$ cat src/rtl/cnn_pkg.sv
// rtl/cnn_pkg.sv - shared types and defaults for the argmax classifier stage
package cnn_pkg;

  localparam int ACC_WIDTH_DEF = 24;
  localparam int IN_SIZE_DEF   = 10;

  typedef enum logic [2:0] {
    S_IDLE,
    S_CLR,
    S_START,
    S_FETCH,
    S_DRAIN,
    S_WAIT,
    S_HOLD
  } sched_state_e;

endpackage

$ cat src/rtl/argmax_sched_wdog.sv
// rtl/argmax_sched_wdog.sv - up-counter with clear; tc_o flags the increment that reaches TIMEOUT
module argmax_sched_wdog #(
  parameter  int TIMEOUT = 16,
  localparam int CW      = $clog2(TIMEOUT + 1)
) (
  input  logic clk,
  input  logic reset,
  input  logic clr_i,
  input  logic en_i,
  output logic tc_o
);

  logic [CW-1:0] cnt_q, cnt_d;

  assign tc_o = en_i && (cnt_q == CW'(TIMEOUT - 1));

  always_comb begin
    cnt_d = cnt_q;
    if (clr_i) begin
      cnt_d = '0;
    end else if (en_i && (cnt_q != CW'(TIMEOUT))) begin
      cnt_d = cnt_q + CW'(1);
    end
  end

  always_ff @(posedge clk or negedge reset) begin
    if (!reset) begin
      cnt_q <= '0;
    end else begin
      cnt_q <= cnt_d;
    end
  end

endmodule

$ cat src/rtl/argmax_frame_sched.sv
// rtl/argmax_frame_sched.sv - frame sequencer between the logit buffer and the argmax unit
// Optional ARGMAX_SCHED_STATS_EN adds frame_cnt/err_cnt outputs.
module argmax_frame_sched
  import cnn_pkg::*;
#(
  parameter  int ACC_WIDTH = ACC_WIDTH_DEF,
  parameter  int IN_SIZE   = IN_SIZE_DEF,
  parameter  int TIMEOUT   = 16,
  localparam int IDX_W     = $clog2(IN_SIZE)
) (
  input  logic                 clk,
  input  logic                 reset,
  input  logic                 frame_req,
  output logic                 frame_ack,
  output logic                 mem_rd_en,
  output logic [IDX_W-1:0]     mem_rd_addr,
  input  logic [ACC_WIDTH-1:0] mem_rd_data,
  output logic                 am_clr,
  output logic                 am_start,
  output logic                 am_valid,
  output logic                 am_ready,
  output logic [ACC_WIDTH-1:0] am_logit,
  output logic [IDX_W-1:0]     am_idx,
  input  logic                 am_done,
  input  logic [IDX_W-1:0]     am_class,
  output logic                 res_valid,
  input  logic                 res_ready,
  output logic [IDX_W-1:0]     res_class,
  output logic                 res_err,
  output logic                 busy
`ifdef ARGMAX_SCHED_STATS_EN
  ,
  output logic [15:0]          frame_cnt,
  output logic [7:0]           err_cnt
`endif
);

  localparam logic [IDX_W-1:0] LAST_ADDR = IDX_W'(IN_SIZE - 1);

  sched_state_e     state_q, state_d;
  logic [IDX_W-1:0] addr_q, addr_d;
  logic [IDX_W-1:0] am_idx_q;
  logic             am_valid_q;
  logic [IDX_W-1:0] res_class_q, res_class_d;
  logic             res_err_q, res_err_d;
  logic             wd_tc;

  argmax_sched_wdog #(.TIMEOUT(TIMEOUT)) u_wdog (
    .clk   (clk),
    .reset (reset),
    .clr_i (state_q == S_DRAIN),
    .en_i  (state_q == S_WAIT),
    .tc_o  (wd_tc)
  );

  always_comb begin
    state_d     = state_q;
    addr_d      = addr_q;
    res_class_d = res_class_q;
    res_err_d   = res_err_q;
    case (state_q)
      S_IDLE:  if (frame_req) state_d = S_CLR;
      S_CLR:   state_d = S_START;
      S_START: state_d = S_FETCH;
      S_FETCH: begin
        // addr returns to 0 so mem_rd_addr/am_idx idle at zero between frames
        if (addr_q == LAST_ADDR) begin
          addr_d  = '0;
          state_d = S_DRAIN;
        end else begin
          addr_d = addr_q + IDX_W'(1);
        end
      end
      S_DRAIN: state_d = S_WAIT;
      S_WAIT: begin
        if (am_done) begin
          res_class_d = am_class;
          res_err_d   = 1'b0;
          state_d     = S_HOLD;
        end else if (wd_tc) begin
          res_class_d = '0;
          res_err_d   = 1'b1;
          state_d     = S_HOLD;
        end
      end
      S_HOLD:  if (res_ready) state_d = S_IDLE;
      default: state_d = S_IDLE;
    endcase
  end

  always_ff @(posedge clk or negedge reset) begin
    if (!reset) begin
      state_q     <= S_IDLE;
      addr_q      <= '0;
      am_idx_q    <= '0;
      am_valid_q  <= 1'b0;
      res_class_q <= '0;
      res_err_q   <= 1'b0;
    end else begin
      state_q     <= state_d;
      addr_q      <= addr_d;
      am_idx_q    <= addr_q;
      am_valid_q  <= (state_q == S_FETCH);
      res_class_q <= res_class_d;
      res_err_q   <= res_err_d;
    end
  end

  assign frame_ack   = (state_q == S_DRAIN);
  assign mem_rd_en   = (state_q == S_FETCH);
  assign mem_rd_addr = addr_q;
  assign am_clr      = (state_q == S_CLR);
  assign am_start    = (state_q == S_START);
  assign am_valid    = am_valid_q;
  assign am_ready    = am_valid_q;
  assign am_logit    = am_valid_q ? mem_rd_data : '0;
  assign am_idx      = am_idx_q;
  assign res_valid   = (state_q == S_HOLD);
  assign res_class   = res_class_q;
  assign res_err     = res_err_q;
  assign busy        = (state_q != S_IDLE);

`ifdef ARGMAX_SCHED_STATS_EN
  logic [15:0] frame_cnt_q;
  logic [7:0]  err_cnt_q;
  logic        res_hs;

  assign res_hs = (state_q == S_HOLD) && res_ready;

  always_ff @(posedge clk or negedge reset) begin
    if (!reset) begin
      frame_cnt_q <= '0;
      err_cnt_q   <= '0;
    end else if (res_hs) begin
      frame_cnt_q <= frame_cnt_q + 16'd1;
      if (res_err_q && (err_cnt_q != 8'hFF)) err_cnt_q <= err_cnt_q + 8'd1;
    end
  end

  assign frame_cnt = frame_cnt_q;
  assign err_cnt   = err_cnt_q;
`endif

endmodule

$ cat config.mk
export PLATFORM = ihp-sg13g2
export DESIGN_NAME = argmax_frame_sched
export DESIGN_NICKNAME = d
export VERILOG_FILES = /design/src/rtl/cnn_pkg.sv /design/src/rtl/argmax_sched_wdog.sv /design/src/rtl/argmax_frame_sched.sv
export SDC_FILE = /design/constraint.sdc
export NUM_CORES = 1
export LEC_CHECK = 0
export ABC_AREA = 1
export BUFFER_PORTS_ARGS = -buffer_cell sg13g2_buf_2
export CAP_MARGIN = 20
export CORE_MARGIN = 20
export CORE_UTILIZATION = 50
export CTS_BUF_LIST = sg13g2_buf_4 sg13g2_buf_8
export CTS_CLUSTER_DIAMETER = 200
export DETAILED_ROUTE_END_ITERATION = 12
export HOLD_SLACK_MARGIN = 0.02
export PLACE_DENSITY = 0.88
export REMOVE_ABC_BUFFERS = 1
export SYNTH_ARGS = -nofsm -noshare
export SYNTH_HDL_FRONTEND = slang
export SYNTH_SLANG_ARGS = --single-unit
export TNS_END_PERCENT = 1
$ cat constraint.sdc
create_clock -name clk -period 1.7 [get_ports clk]
set_clock_uncertainty 0.15 [all_clocks]
set_input_delay 0.34 -clock clk [delete_from_list [all_inputs] [get_ports clk]]
set_output_delay 0.34 -clock clk [all_outputs]
set_load 0.02 [all_outputs]
==> results of run 1 <==
## cell families (layout without fill, tap and decap cells)
group           Yosys count  in the layout  synth area share
compound gates           16             16            0.0738
flops                    22             22             0.493
xor+xnor                  3              3            0.0199
buf+inv                  46            132             0.125
simple gates             75             75             0.289
## how the worst min path moves through the flow
stage,start,to,slack [ns]
after floorplan,mem_rd_addr[1]$_DFFE_PN0P_,am_idx[1]$_DFF_PN0_,0.12
after global placement,mem_rd_addr[1]$_DFFE_PN0P_,am_idx[1]$_DFF_PN0_,0.07
after detailed placement,mem_rd_addr[1]$_DFFE_PN0P_,am_idx[1]$_DFF_PN0_,0.07
after CTS,mem_rd_addr[1]$_DFFE_PN0P_,am_idx[1]$_DFF_PN0_,0.09
after global routing,mem_rd_addr[1]$_DFFE_PN0P_,am_idx[1]$_DFF_PN0_,0.09
final,mem_rd_addr[1]$_DFFE_PN0P_,am_idx[1]$_DFF_PN0_,0.08
## synth_stat cells, types with 2 or more instances
master	number
a21oi_2	3
nor3_1	5
nor2b_2	3
inv_2	2
nand3_1	4
dfrbpq_1	22
buf_1	4
xnor2_1	3
nor2b_1	4
a21oi_1	5
nor3_2	3
inv_1	39
nor2_1	13
o21ai_1	8
nand2_1	37
nand2_2	3
## per-stage QoR
step                      hold slack (ns)  cells  setup slack (ns)   util  power [uW]
after floorplan                     0.118    158             0.534      -        1640
after global placement             0.0729    241             0.539  0.729        2000
after detailed placement           0.0727    241             0.510  0.729        2010
after CTS                          0.0859    248             0.297  0.750        2230
after global routing               0.0929    248             0.225  0.750        2340
final                              0.0827    248             0.298  0.750        2210
## metal layers
metal	GRT usage	up-vias	share of wire	routed length, microns
Metal5	0	-	0	0
Metal4	0	0	0.0080	41
Metal3	0.108	8	0.48	2480
Metal2	0.144	500	0.51	2590
Metal1	-	663	-	-
## layout make-up
class | instances | share of cell area
Clock buffer | 5 | 0.0243
Clock inverter | 2 | 0.00365
Multi-Input combinational cell | 94 | 0.280
Inverter | 42 | 0.0821
Timing Repair Buffer | 83 | 0.249
Sequential cell | 22 | 0.361
## sequential cells by signal, summed over array words and instances, names as in the netlist
register and count:
u_wdog.cnt_q 5, am_idx 4, mem_rd_addr 4, res_class 4, state_q 3, am_ready 1, res_err 1
## power groups by stage
stage                     Sequential [uW]  Clock [uW]  Combinational, uW
after floorplan                      1220           0                418
after global routing                 1140         246                958
final                                1120         217                873
after global placement               1120           0                879
after detailed placement             1130           0                883
after CTS                            1120         224                889
## critical path: stages, from the launching register on
cell      delay, ns
dfrbpq_1       0.26
nand3_1        0.25
inv_1          0.10
buf_2          0.12
==> summary.md, run 1 <==
| Metric | Value |
|---|---|
| Fillers | `185` |
| Reg2reg path depth | `6` |
| Area of the multi-input gates | `836 sq um` |
| First drt pass iteration count | `4` |
| Reg2reg end | `mem_rd_addr[3]$_DFFE_PN0P_` |
| Die height | `106 microns` |
| Most frequent cells in the layout | `77 x buf_2, 41 x inv_1, 37 x nand2_1` |
| Fin Setup TNS | `0 ns` |
| Sw frac | `0.336` |
| Worst Hold Depth | `0` |
| Die ar. | `11300 sq um` |
| Post-route ant nets | `0` |
| CTS tree | `done` |
| Drt via density | `4.72` |
| Reg power frac | `0.507` |
| Leakage | `0.0834 uW` |
| Worst setup EP type | `output port` |
| Slew Viols, Final | `0` |
| Crit path DAT | `0.91 ns` |
| GRT Total Usage | `0.0621` |
| Starting Density | `0.550` |
| Number of global-route vias before repair | `1104` |
| Well Taps | `0` |
| Crit share post-route | `0.825` |
| Total CTS buffers | `5` |
| Largest net degree at the start of global routing | `9` |
| Ys flop type | `dfrbpq_1` |
| Area grow syn2layout | `36.4%` |
| Layout Nets | `281` |
| First-pass GRT wire length | `7380 microns` |
| # rows | `16` |
| Synthesized area per cell | `13.5 sq um` |
| Postcts setup bufs | `0` |
| Slew @ Worst Pin | `0.220 ns` |
| Post-route design area | `2980 sq um` |
| Synth unique cells | `20` |
| Fmax | `713 MHz` |
| Die X | `106 microns` |
| Sequential fraction of the synthesis area | `0.493` |
| Initial antenna violation count | `0` |
| RSZ-0062 raised after global routing | `false` |
| Reg2reg setup slack | `0.55 ns` |
| Hold Path Class | `flop to flop` |
| Core area | `3980 sq um` |
| H-tree depth | `2` |
| Crit start category | `flop` |
| DRT iter0 DRCs | `20` |
| Register Area | `1080 sq um` |
| Crit path kind | `flop to output port` |
| Worst reg2reg path startpoint | `state_q[1]$_DFFE_PN0P_` |
| Critical Path Fanout Max | `8` |
| Final hold viol count | `0` |
| Most common cell after layout, fill and taps aside | `buf_2` |
| Wirelength per Cell | `20.6 microns` |
| Port Buffers | `77` |
| Mapped cell area | `2190 sq um` |
| Antenna Cells | `0` |
| Later-pin clock latency in the skew report | `0.19 ns` |
| Seq cells post-synth | `22` |
| CTS max path bufs | `2` |
| Internal Power | `1470 uW` |
| Placed cell areas | `2900 sq um` |
| Worst Path Required | `1.21 ns` |
| Detailed Place HPWL | `4450 microns` |
| Status | `completed` |
| Hold_buf cts | `0` |
| DRC viols | `0` |
| Clock root cell | `buf_4` |
| Net switching power figure | `742 uW` |
| Ratio of cells with drive above 1 in the final layout | `0.399` |
| Synth warn | `1` |
| Gate power share | `0.395` |
| Cell taking the most area after synthesis | `dfrbpq_1` |
| Setup crit end | `mem_rd_en` |
| Max-cap violations | `0` |
| Post-synth top area share | `0.493` |
| Clock sink count | `22` |
| Clock power share | `0.098` |
| CTS clk-pin slew, worst paths | `0.04 ns` |
| Final Critical Period | `1.40 ns` |
| Setup Viol. Count Final | `0` |
| DRT Wirelength | `5120 microns` |
| I/O pin count | `78` |
| Max-fanout violation count | `0` |
| Global route total overflow | `0` |
| Cell Pwr Density | `740 nW/um^2` |
| Maximum vdd drop | `7.61 mV` |
| Placer Congestion | `0.544` |
| CP Launch Point | `state_q[1]$_DFFE_PN0P_` |
| Max_slew headroom | `0.912` |
| Resized cells post-CTS | `0` |
| Post-Synthesis Cells | `162` |
| Area contributors post-synth | `dfrbpq_1 49%, nand2_1 12%, inv_1 9.7%` |
| Vias | `1171` |
Note: power is estimated with default switching activity, not from simulation.
==> inputs of run 2 (changes only) <==
--- a/config.mk
+++ b/config.mk
@@ -9,12 +9,12 @@
 export BUFFER_PORTS_ARGS = -buffer_cell sg13g2_buf_2
 export CAP_MARGIN = 20
 export CORE_MARGIN = 20
-export CORE_UTILIZATION = 50
+export CORE_UTILIZATION = 42
 export CTS_BUF_LIST = sg13g2_buf_4 sg13g2_buf_8
 export CTS_CLUSTER_DIAMETER = 200
 export DETAILED_ROUTE_END_ITERATION = 12
 export HOLD_SLACK_MARGIN = 0.02
-export PLACE_DENSITY = 0.88
+export PLACE_DENSITY = 0.79
 export REMOVE_ABC_BUFFERS = 1
 export SYNTH_ARGS = -nofsm -noshare
 export SYNTH_HDL_FRONTEND = slang
==> constraint.sdc (replaced) <==
create_clock -name clk -period 1.2 [get_ports clk]
set_clock_uncertainty 0.15 [all_clocks]
set_input_delay 0.24 -clock clk [delete_from_list [all_inputs] [get_ports clk]]
set_output_delay 0.24 -clock clk [all_outputs]
set_load 0.02 [all_outputs]
==> run 2 against run 1 <==
Cell count grew 1.6%; register-to-register slack lost 0.49 ns; first-iteration DRC count grew to 2.8 times the previous value; clock power grew 46%; via count grew 4.1%; cell area grew 1.9%; power grew 46%; critical path depth grew 1; setup slack lost 0.27 ns; flip-flop and latch count is the same; hold slack lost 0.017 ns; critical endpoint unchanged.
==> summary.md, run 2 (synthesis gave the netlist of run 1 again) <==
| Metric | Value |
|---|---|
| Vias | `1219 (was 1171)` |
| Max_slew headroom | `0.935 (was 0.912)` |
| Flip-flop count of the largest register after layout | `5 (unchanged)` |
| Die ar. | `12600 sq um (was 11300 sq um)` |
| Detailed Place HPWL | `4580 microns (was 4450 microns)` |
| Slew Viols, Final | `0 (unchanged)` |
| Clock root cell | `buf_4 (unchanged)` |
| Later-pin clock latency in the skew report | `0.19 ns (about the same)` |
| Max-cap violations | `0 (unchanged)` |
| CTS tree | `done (unchanged)` |
| Reg2reg path depth | `7 (was 6)` |
| Post-route design area | `3040 sq um (was 2980 sq um)` |
| Antenna Cells | `0 (unchanged)` |
| Drt via density | `4.84 (was 4.72)` |
| Starting Density | `0.447 (was 0.550)` |
| First drt pass iteration count | `4 (unchanged)` |
| Placed cell areas | `2930 sq um (was 2900 sq um)` |
| Status | `completed (unchanged)` |
| Reg power frac | `0.493 (was 0.507)` |
| CP Launch Point | `state_q[2]$_DFFE_PN0P_ (was state_q[1]$_DFFE_PN0P_)` |
| RSZ-0062 raised after global routing | `true (was false)` |
| Number of global-route vias before repair | `1213 (was 1104)` |
| H-tree depth | `2 (unchanged)` |
| Slew @ Worst Pin | `0.164 ns (was 0.220 ns)` |
| Final core utilization | `0.621 (was 0.750)` |
| Ratio of cells with drive above 1 in the final layout | `0.440 (was 0.399)` |
| Sw frac | `0.342 (was 0.336)` |
| Area grow syn2layout | `39.1% (was 36.4%)` |
| Layout Nets | `285 (was 281)` |
| Most common cell after layout, fill and taps aside | `buf_2 (unchanged)` |
| DRC viols | `0 (unchanged)` |
| Wirelength per Cell | `21.8 microns (was 20.6 microns)` |
| DR top layer | `Metal4 (unchanged)` |
| Crit start category | `flop (unchanged)` |
| Worst reg2reg path startpoint | `state_q[2]$_DFFE_PN0P_ (was state_q[1]$_DFFE_PN0P_)` |
| Most frequent cells in the layout | `81 x buf_2, 41 x inv_1, 35 x nand2_1 (was 77 x buf_2, 41 x inv_1, 37 x nand2_1)` |
| GRT Total Usage | `0.0607 (was 0.0621)` |
| Clock power share | `0.098 (about the same)` |
| Fillers | `271 (was 185)` |
| I/O pin count | `78 (unchanged)` |
| Metal2 wire length | `2510 microns (was 2590 microns)` |
| Reg2reg setup slack | `0.06 ns (was 0.55 ns)` |
| Max-fanout violation count | `0 (unchanged)` |
| Initial antenna violation count | `0 (unchanged)` |
| Placer Congestion | `0.574 (was 0.544)` |
| # rows | `18 (was 16)` |
| Setup Viol. Count Final | `0 (unchanged)` |
| Port Buffers | `77 (unchanged)` |
| Core area | `4900 sq um (was 3980 sq um)` |
| Hold_buf cts | `0 (unchanged)` |
| Largest register by flop count | `u_wdog.cnt_q (unchanged)` |
| Well Taps | `0 (unchanged)` |
| Final Critical Period | `1.17 ns` |
| Final hold viol count | `0 (unchanged)` |
| Metal3 Wirelength | `2900 microns (was 2480 microns)` |
| CTS clk-pin slew, worst paths | `0.04 ns (about the same)` |
| Gate power share | `0.408 (was 0.395)` |
| Largest net degree at the start of global routing | `9 (unchanged)` |
| Crit path kind | `flop to output port (unchanged)` |
| Crit path DAT | `0.78 ns (was 0.91 ns)` |
| Die height | `112 microns (was 106 microns)` |
| Reg2reg end | `state_q[1]$_DFFE_PN0P_ (was mem_rd_addr[3]$_DFFE_PN0P_)` |
| DRT Wirelength | `5500 microns (was 5120 microns)` |
| Clock sink count | `22 (unchanged)` |
| PnR worst setup slack | `0.0287 ns (was 0.298 ns)` |
| Crit share post-route | `0.976` |
| Total CTS buffers | `5 (unchanged)` |
| Net switching power figure | `1100 uW (was 742 uW)` |
| DRT iter0 DRCs | `56 (was 20)` |
| Cell Pwr Density | `1060 nW/um^2 (was 740 nW/um^2)` |
| Leakage | `0.134 uW (was 0.0834 uW)` |
| Hold Path Class | `input pin to flop (was flop to flop)` |
| Fmax | `854 MHz` |
| Setup crit end | `mem_rd_en (unchanged)` |
| Global route total overflow | `0 (unchanged)` |
| CTS max path bufs | `2 (unchanged)` |
| Post-route ant nets | `0 (unchanged)` |
| First-pass GRT wire length | `8190 microns (was 7380 microns)` |
| Maximum vdd drop | `8.04 mV (was 7.61 mV)` |
| Total power draw | `3220 uW (was 2210 uW)` |
| Die X | `112 microns (was 106 microns)` |
| Worst Path Required | `0.81 ns (was 1.21 ns)` |
| Critical Path Fanout Max | `6 (was 8)` |
| Internal Power | `2120 uW (was 1470 uW)` |
| WL Metal4 | `79 microns (was 41 microns)` |
| Setup Slack @ Placement | `0.0446 ns (was 0.510 ns)` |
| Worst setup EP type | `output port (unchanged)` |
run 2: power by group through the flow:
stage / sequential (uW) / combinational (uW) / clock, uW
after floorplan: 1730 / 592 / 0
after global placement: 1570 / 1280 / 0
after detailed placement: 1590 / 1290 / 0
after CTS: 1590 / 1310 / 330
after global routing: 1630 / 1440 / 356
final: 1590 / 1320 / 317
run 2: timing repair:
item | 4_1_cts | 5_1_grt
endpoints found under the setup margin | 5 | 27
pin swaps | 0 | 1
setup buffers | 1 | 0
resized for setup | 4 | 6
run 2: metrics by stage:
| stage | TNS, ns | hold WS [ns] | std cells |
|---|---|---|---|
| after detailed placement | 0 | 0.0855 | 244 |
| after floorplan | 0 | 0.118 | 158 |
| after global routing | -0.104 | 0.0569 | 252 |
| after CTS | 0 | 0.0566 | 252 |
| after global placement | 0 | 0.0760 | 244 |
| final | 0 | 0.0660 | 252 |
run 2: worst max-delay path, stage by stage, from the launching register on:
cell and delay [ns]:
dfrbpq_2 0.25, inv_8 0.04, nand3_1 0.10, inv_1 0.09
buf_2 0.12
run 2: layout make-up:
type	instances	area, sq um	share of cell area
repair buffers	87	778	0.256
multi-input cells	94	851	0.280
clock inverters	2	10.9	0.00358
clock buffers	5	72.6	0.0239
flip-flops and latches	22	1090	0.357
inverters	42	245	0.0805
run 2: per-layer routing:
metal / up-vias / GRT usage
Metal1: 678 / -
Metal2: 527 / 0.140
Metal3: 14 / 0.106
Metal4: 0 / 0
Metal5: - / 0
run 2: how the worst min path moves through the flow:
stage,slack (ns),startpoint,cells after the start,end
2_1_floorplan,0.12,mem_rd_addr[1]$_DFFE_PN0P_,0,am_idx[1]$_DFF_PN0_
3_3_place_gp,0.08,mem_rd_addr[1]$_DFFE_PN0P_,0,am_idx[1]$_DFF_PN0_
3_5_place_dp,0.09,mem_rd_addr[1]$_DFFE_PN0P_,0,am_idx[1]$_DFF_PN0_
4_1_cts,0.06,am_class[3],3,res_class[3]$_DFFE_PN0P_
5_1_grt,0.06,am_class[0],3,res_class[0]$_DFFE_PN0P_
6_report,0.07,am_class[3],3,res_class[3]$_DFFE_PN0P_
==> inputs of run 3 (changes only) <==
--- a/config.mk
+++ b/config.mk
@@ -9,14 +9,15 @@
 export BUFFER_PORTS_ARGS = -buffer_cell sg13g2_buf_2
 export CAP_MARGIN = 20
 export CORE_MARGIN = 20
-export CORE_UTILIZATION = 42
-export CTS_BUF_LIST = sg13g2_buf_4 sg13g2_buf_8
+export CORE_UTILIZATION = 41
+export CTS_BUF_LIST = sg13g2_buf_16
 export CTS_CLUSTER_DIAMETER = 200
 export DETAILED_ROUTE_END_ITERATION = 12
 export HOLD_SLACK_MARGIN = 0.02
-export PLACE_DENSITY = 0.79
+export PLACE_DENSITY = 0.77
 export REMOVE_ABC_BUFFERS = 1
 export SYNTH_ARGS = -nofsm -noshare
 export SYNTH_HDL_FRONTEND = slang
+export SYNTH_HIERARCHICAL = 1
 export SYNTH_SLANG_ARGS = --single-unit
 export TNS_END_PERCENT = 1
==> run 3 against run 2 <==
The flow now finishes with violations (negative setup slack); maximum frequency fell by 3.4%; sequential share of layout area fell by 2.9 points; critical endpoint is now state_q[0]$_DFFE_PN0P_; hold slack improved by 0.031 ns; cell count rose by 8.3%; register-to-register slack got worse by 0.07 ns; largest power group unchanged; critical path type is now flop to flop; power rose by 17%.
==> summary.md, run 3 <==
| Metric | Value |
|---|---|
| Seq cells post-synth | `22 (unchanged)` |
| DRT iter0 DRCs | `53 (was 56)` |
| Vias | `1292 (was 1219)` |
| PnR worst setup slack | `-0.0123 ns (was 0.0287 ns)` |
| Maximum vdd drop | `13.7 mV (was 8.04 mV)` |
| Number of global-route vias before repair | `1240 (was 1213)` |
| Max-fanout violation count | `0 (unchanged)` |
| Total CTS buffers | `5 (unchanged)` |
| Starting Density | `0.446 (was 0.447)` |
| DRT Wirelength | `5490 microns (was 5500 microns)` |
| CTS clk-pin slew, worst paths | `0.02 ns (was 0.04 ns)` |
| Synth warn | `4 (was 1)` |
| Drt via density | `4.73 (was 4.84)` |
| First drt pass iteration count | `4 (unchanged)` |
| Critical Path Fanout Max | `3 (was 6)` |
| Largest register by flop count | `u_wdog/cnt_q (was u_wdog.cnt_q)` |
| Ys flop type | `dfrbpq_1 (unchanged)` |
| Largest net degree at the start of global routing | `9 (unchanged)` |
| First-pass GRT wire length | `7930 microns (was 8190 microns)` |
| Wirelength per Cell | `20.1 microns (was 21.8 microns)` |
| DRC viols | `0 (unchanged)` |
| Post-synth top area share | `0.487 (was 0.493)` |
| Antenna Cells | `0 (unchanged)` |
| Cell taking the most area after synthesis | `dfrbpq_1 (unchanged)` |
| Leakage | `0.127 uW (was 0.134 uW)` |
| Later-pin clock latency in the skew report | `0.13 ns (was 0.19 ns)` |
| Crit share post-route | `1.01 (was 0.976)` |
| Worst Path Required | `1.07 ns (was 0.81 ns)` |
| Placer Congestion | `0.511 (was 0.574)` |
| Clock root cell | `buf_16 (was buf_4)` |
| Metal3 Wirelength | `2910 microns (was 2900 microns)` |
| Flip-flop count of the largest register after layout | `5 (unchanged)` |
| Die height | `113 microns (was 112 microns)` |
| Crit path DAT | `1.08 ns (was 0.78 ns)` |
| Sequential fraction of the synthesis area | `0.487 (was 0.493)` |
| GRT Total Usage | `0.0586 (was 0.0607)` |
| Max-cap violations | `0 (unchanged)` |
| Status | `complete, but fails checks (was completed)` |
| Most common cell after layout, fill and taps aside | `buf_2 (unchanged)` |
| Final hold viol count | `0 (unchanged)` |
| Slew Viols, Final | `0 (unchanged)` |
| Commonest cells post-synth | `46 x inv_1, 38 x nand2_1, 22 x dfrbpq_1 (was 39 x inv_1, 37 x nand2_1, 22 x dfrbpq_1)` |
| Post-Synthesis Cells | `173 (was 162)` |
| Crit path kind | `flop to flop (was flop to output port)` |
| DR top layer | `Metal4 (unchanged)` |
| Mapped cell area | `2210 sq um (was 2190 sq um)` |
| Max_slew headroom | `0.922 (was 0.935)` |
| Area grow syn2layout | `49.0% (was 39.1%)` |
| Layout Nets | `306 (was 285)` |
| Synthesized area per cell | `12.8 sq um (was 13.5 sq um)` |
| Worst setup EP type | `flop (was output port)` |
| Die ar. | `12900 sq um (was 12600 sq um)` |
| WL Metal4 | `57 microns (was 79 microns)` |
| Hold_buf cts | `0 (unchanged)` |
| Detailed Place HPWL | `4630 microns (was 4580 microns)` |
| RSZ-0062 raised after global routing | `true (unchanged)` |
| Most common cell in the netlist | `inv_1 (unchanged)` |
| Crit start category | `flop (unchanged)` |
| Slew @ Worst Pin | `0.196 ns (was 0.164 ns)` |
| Global route total overflow | `0 (unchanged)` |
| Setup Viol. Count Final | `4 (was 0)` |
| Final core utilization | `0.664 (was 0.621)` |
| # rows | `18 (unchanged)` |
| Die X | `113 microns (was 112 microns)` |
| Well Taps | `0 (unchanged)` |
| Cell Pwr Density | `1140 nW/um^2 (was 1060 nW/um^2)` |
| Core area | `4960 sq um (was 4900 sq um)` |
| Clock sink count | `22 (unchanged)` |
| Synth unique cells | `17 (was 20)` |
| Ratio of cells with drive above 1 in the final layout | `0.388 (was 0.440)` |
| Hold Path Class | `flop to flop (was input pin to flop)` |
| CTS max path bufs | `2 (unchanged)` |
| Fmax | `825 MHz (was 854 MHz)` |
| Final Critical Period | `1.21 ns (was 1.17 ns)` |
| Most frequent cells in the layout | `81 x buf_2, 47 x inv_1, 36 x nand2_1 (was 81 x buf_2, 41 x inv_1, 35 x nand2_1)` |
| Initial antenna violation count | `0 (unchanged)` |
| Post-route ant nets | `0 (unchanged)` |
| Port Buffers | `77 (unchanged)` |
| H-tree depth | `2 (unchanged)` |
| CTS tree | `done (unchanged)` |
| Failing checks | `negative setup slack` |
| Area contributors post-synth | `dfrbpq_1 49%, nand2_1 12%, inv_1 11% (was dfrbpq_1 49%, nand2_1 12%, inv_1 9.7%)` |
| Setup Slack @ Placement | `-0.0440 ns (was 0.0446 ns)` |
| I/O pin count | `78 (unchanged)` |
| Metal2 wire length | `2520 microns (was 2510 microns)` |
## run 3: cell count changes after synthesis, sizes merged, moves of 2 or more
cell and change:
nor2b -5, nor3 -2, nand2 +3, inv +6, nor2 +6, nand3 +3
## run 3: metal layers
metal	vias up	track usage
Metal1	725	-
Metal2	554	0.131
Metal3	13	0.106
Metal4	0	0
Metal5	-	0
## run 3: power by group
part           total (uW)  switching (uW)  internal (uW)
registers            1580             143           1440
clock network         828             217            611
logic                1350             824            526
total                3760            1180           2570
## run 3: cell type report
| type | instances | area [sq um] |
|---|---|---|
| Clock buffer | 5 | 227 |
| Clock inverter | 2 | 10.9 |
| Fill cell | 262 | 1670 |
| Inverter | 48 | 274 |
| Multi-Input combinational cell | 98 | 849 |
| Sequential cell | 22 | 1080 |
| Timing Repair Buffer | 98 | 858 |
## run 3: cells by family after synthesis
kind of cell,count (synthesis),share of synthesized area
DFF,22,0.487
buffers and inverters,53,0.147
and+or+nand+nor,80,0.288
xor gates and xnor gates,2,0.0131
AOI/OAI and AO/OA,16,0.0656
## run 3: final timing paths
kind | start | to | slack (ns) | cells after the start
setup / recovery | state_q[1]$_DFFE_PN0P_ | state_q[0]$_DFFE_PN0P_ | -0.01 | 12
min in group asynchronous | reset | mem_rd_addr[0]$_DFFE_PN0P_ | 0.16 | 1
hold reg to reg | mem_rd_addr[3]$_DFFE_PN0P_ | am_idx[3]$_DFF_PN0_ | 0.1 | 0
hold / removal | mem_rd_addr[3]$_DFFE_PN0P_ | am_idx[3]$_DFF_PN0_ | 0.1 | 0
max in group asynchronous | reset | res_class[0]$_DFFE_PN0P_ | 0.47 | 2
setup reg to reg | state_q[1]$_DFFE_PN0P_ | state_q[0]$_DFFE_PN0P_ | -0.01 | 12
## run 3: per-stage QoR
stage               hold slack (ns)  TNS [ns]  cell area, sq um  std cells  power, uW
CTS                          0.0961    -0.204              3240        270       3750
floorplan                     0.128    -0.910              2160        168       2290
finish                       0.0972   -0.0356              3300        273       3760
global route                  0.104    -0.563              3300        273       3970
detailed placement           0.0902   -0.0632              2980        262       2890
global placement             0.0898         0              2980        262       2870
## run 3: worst max-delay path, stage by stage, from the launching register on
cell and delay, ns:
dfrbpq_2 0.18, inv_2 0.03, nand3_1 0.09, inv_1 0.07
nand2_2 0.07, nor2_2 0.07, nand2_2 0.06, nor2_2 0.04
nand2b_2 0.10, nor2_2 0.06, nor2_2 0.06, nand3_1 0.08
nand2_1 0.04
## run 3: repair_timing
item                                    in CTS  in global routing
setup buffers                                1                  3
pin swaps                                    1                  3
gates resized for setup                      4                 11
endpoints found under the setup margin      10                 18
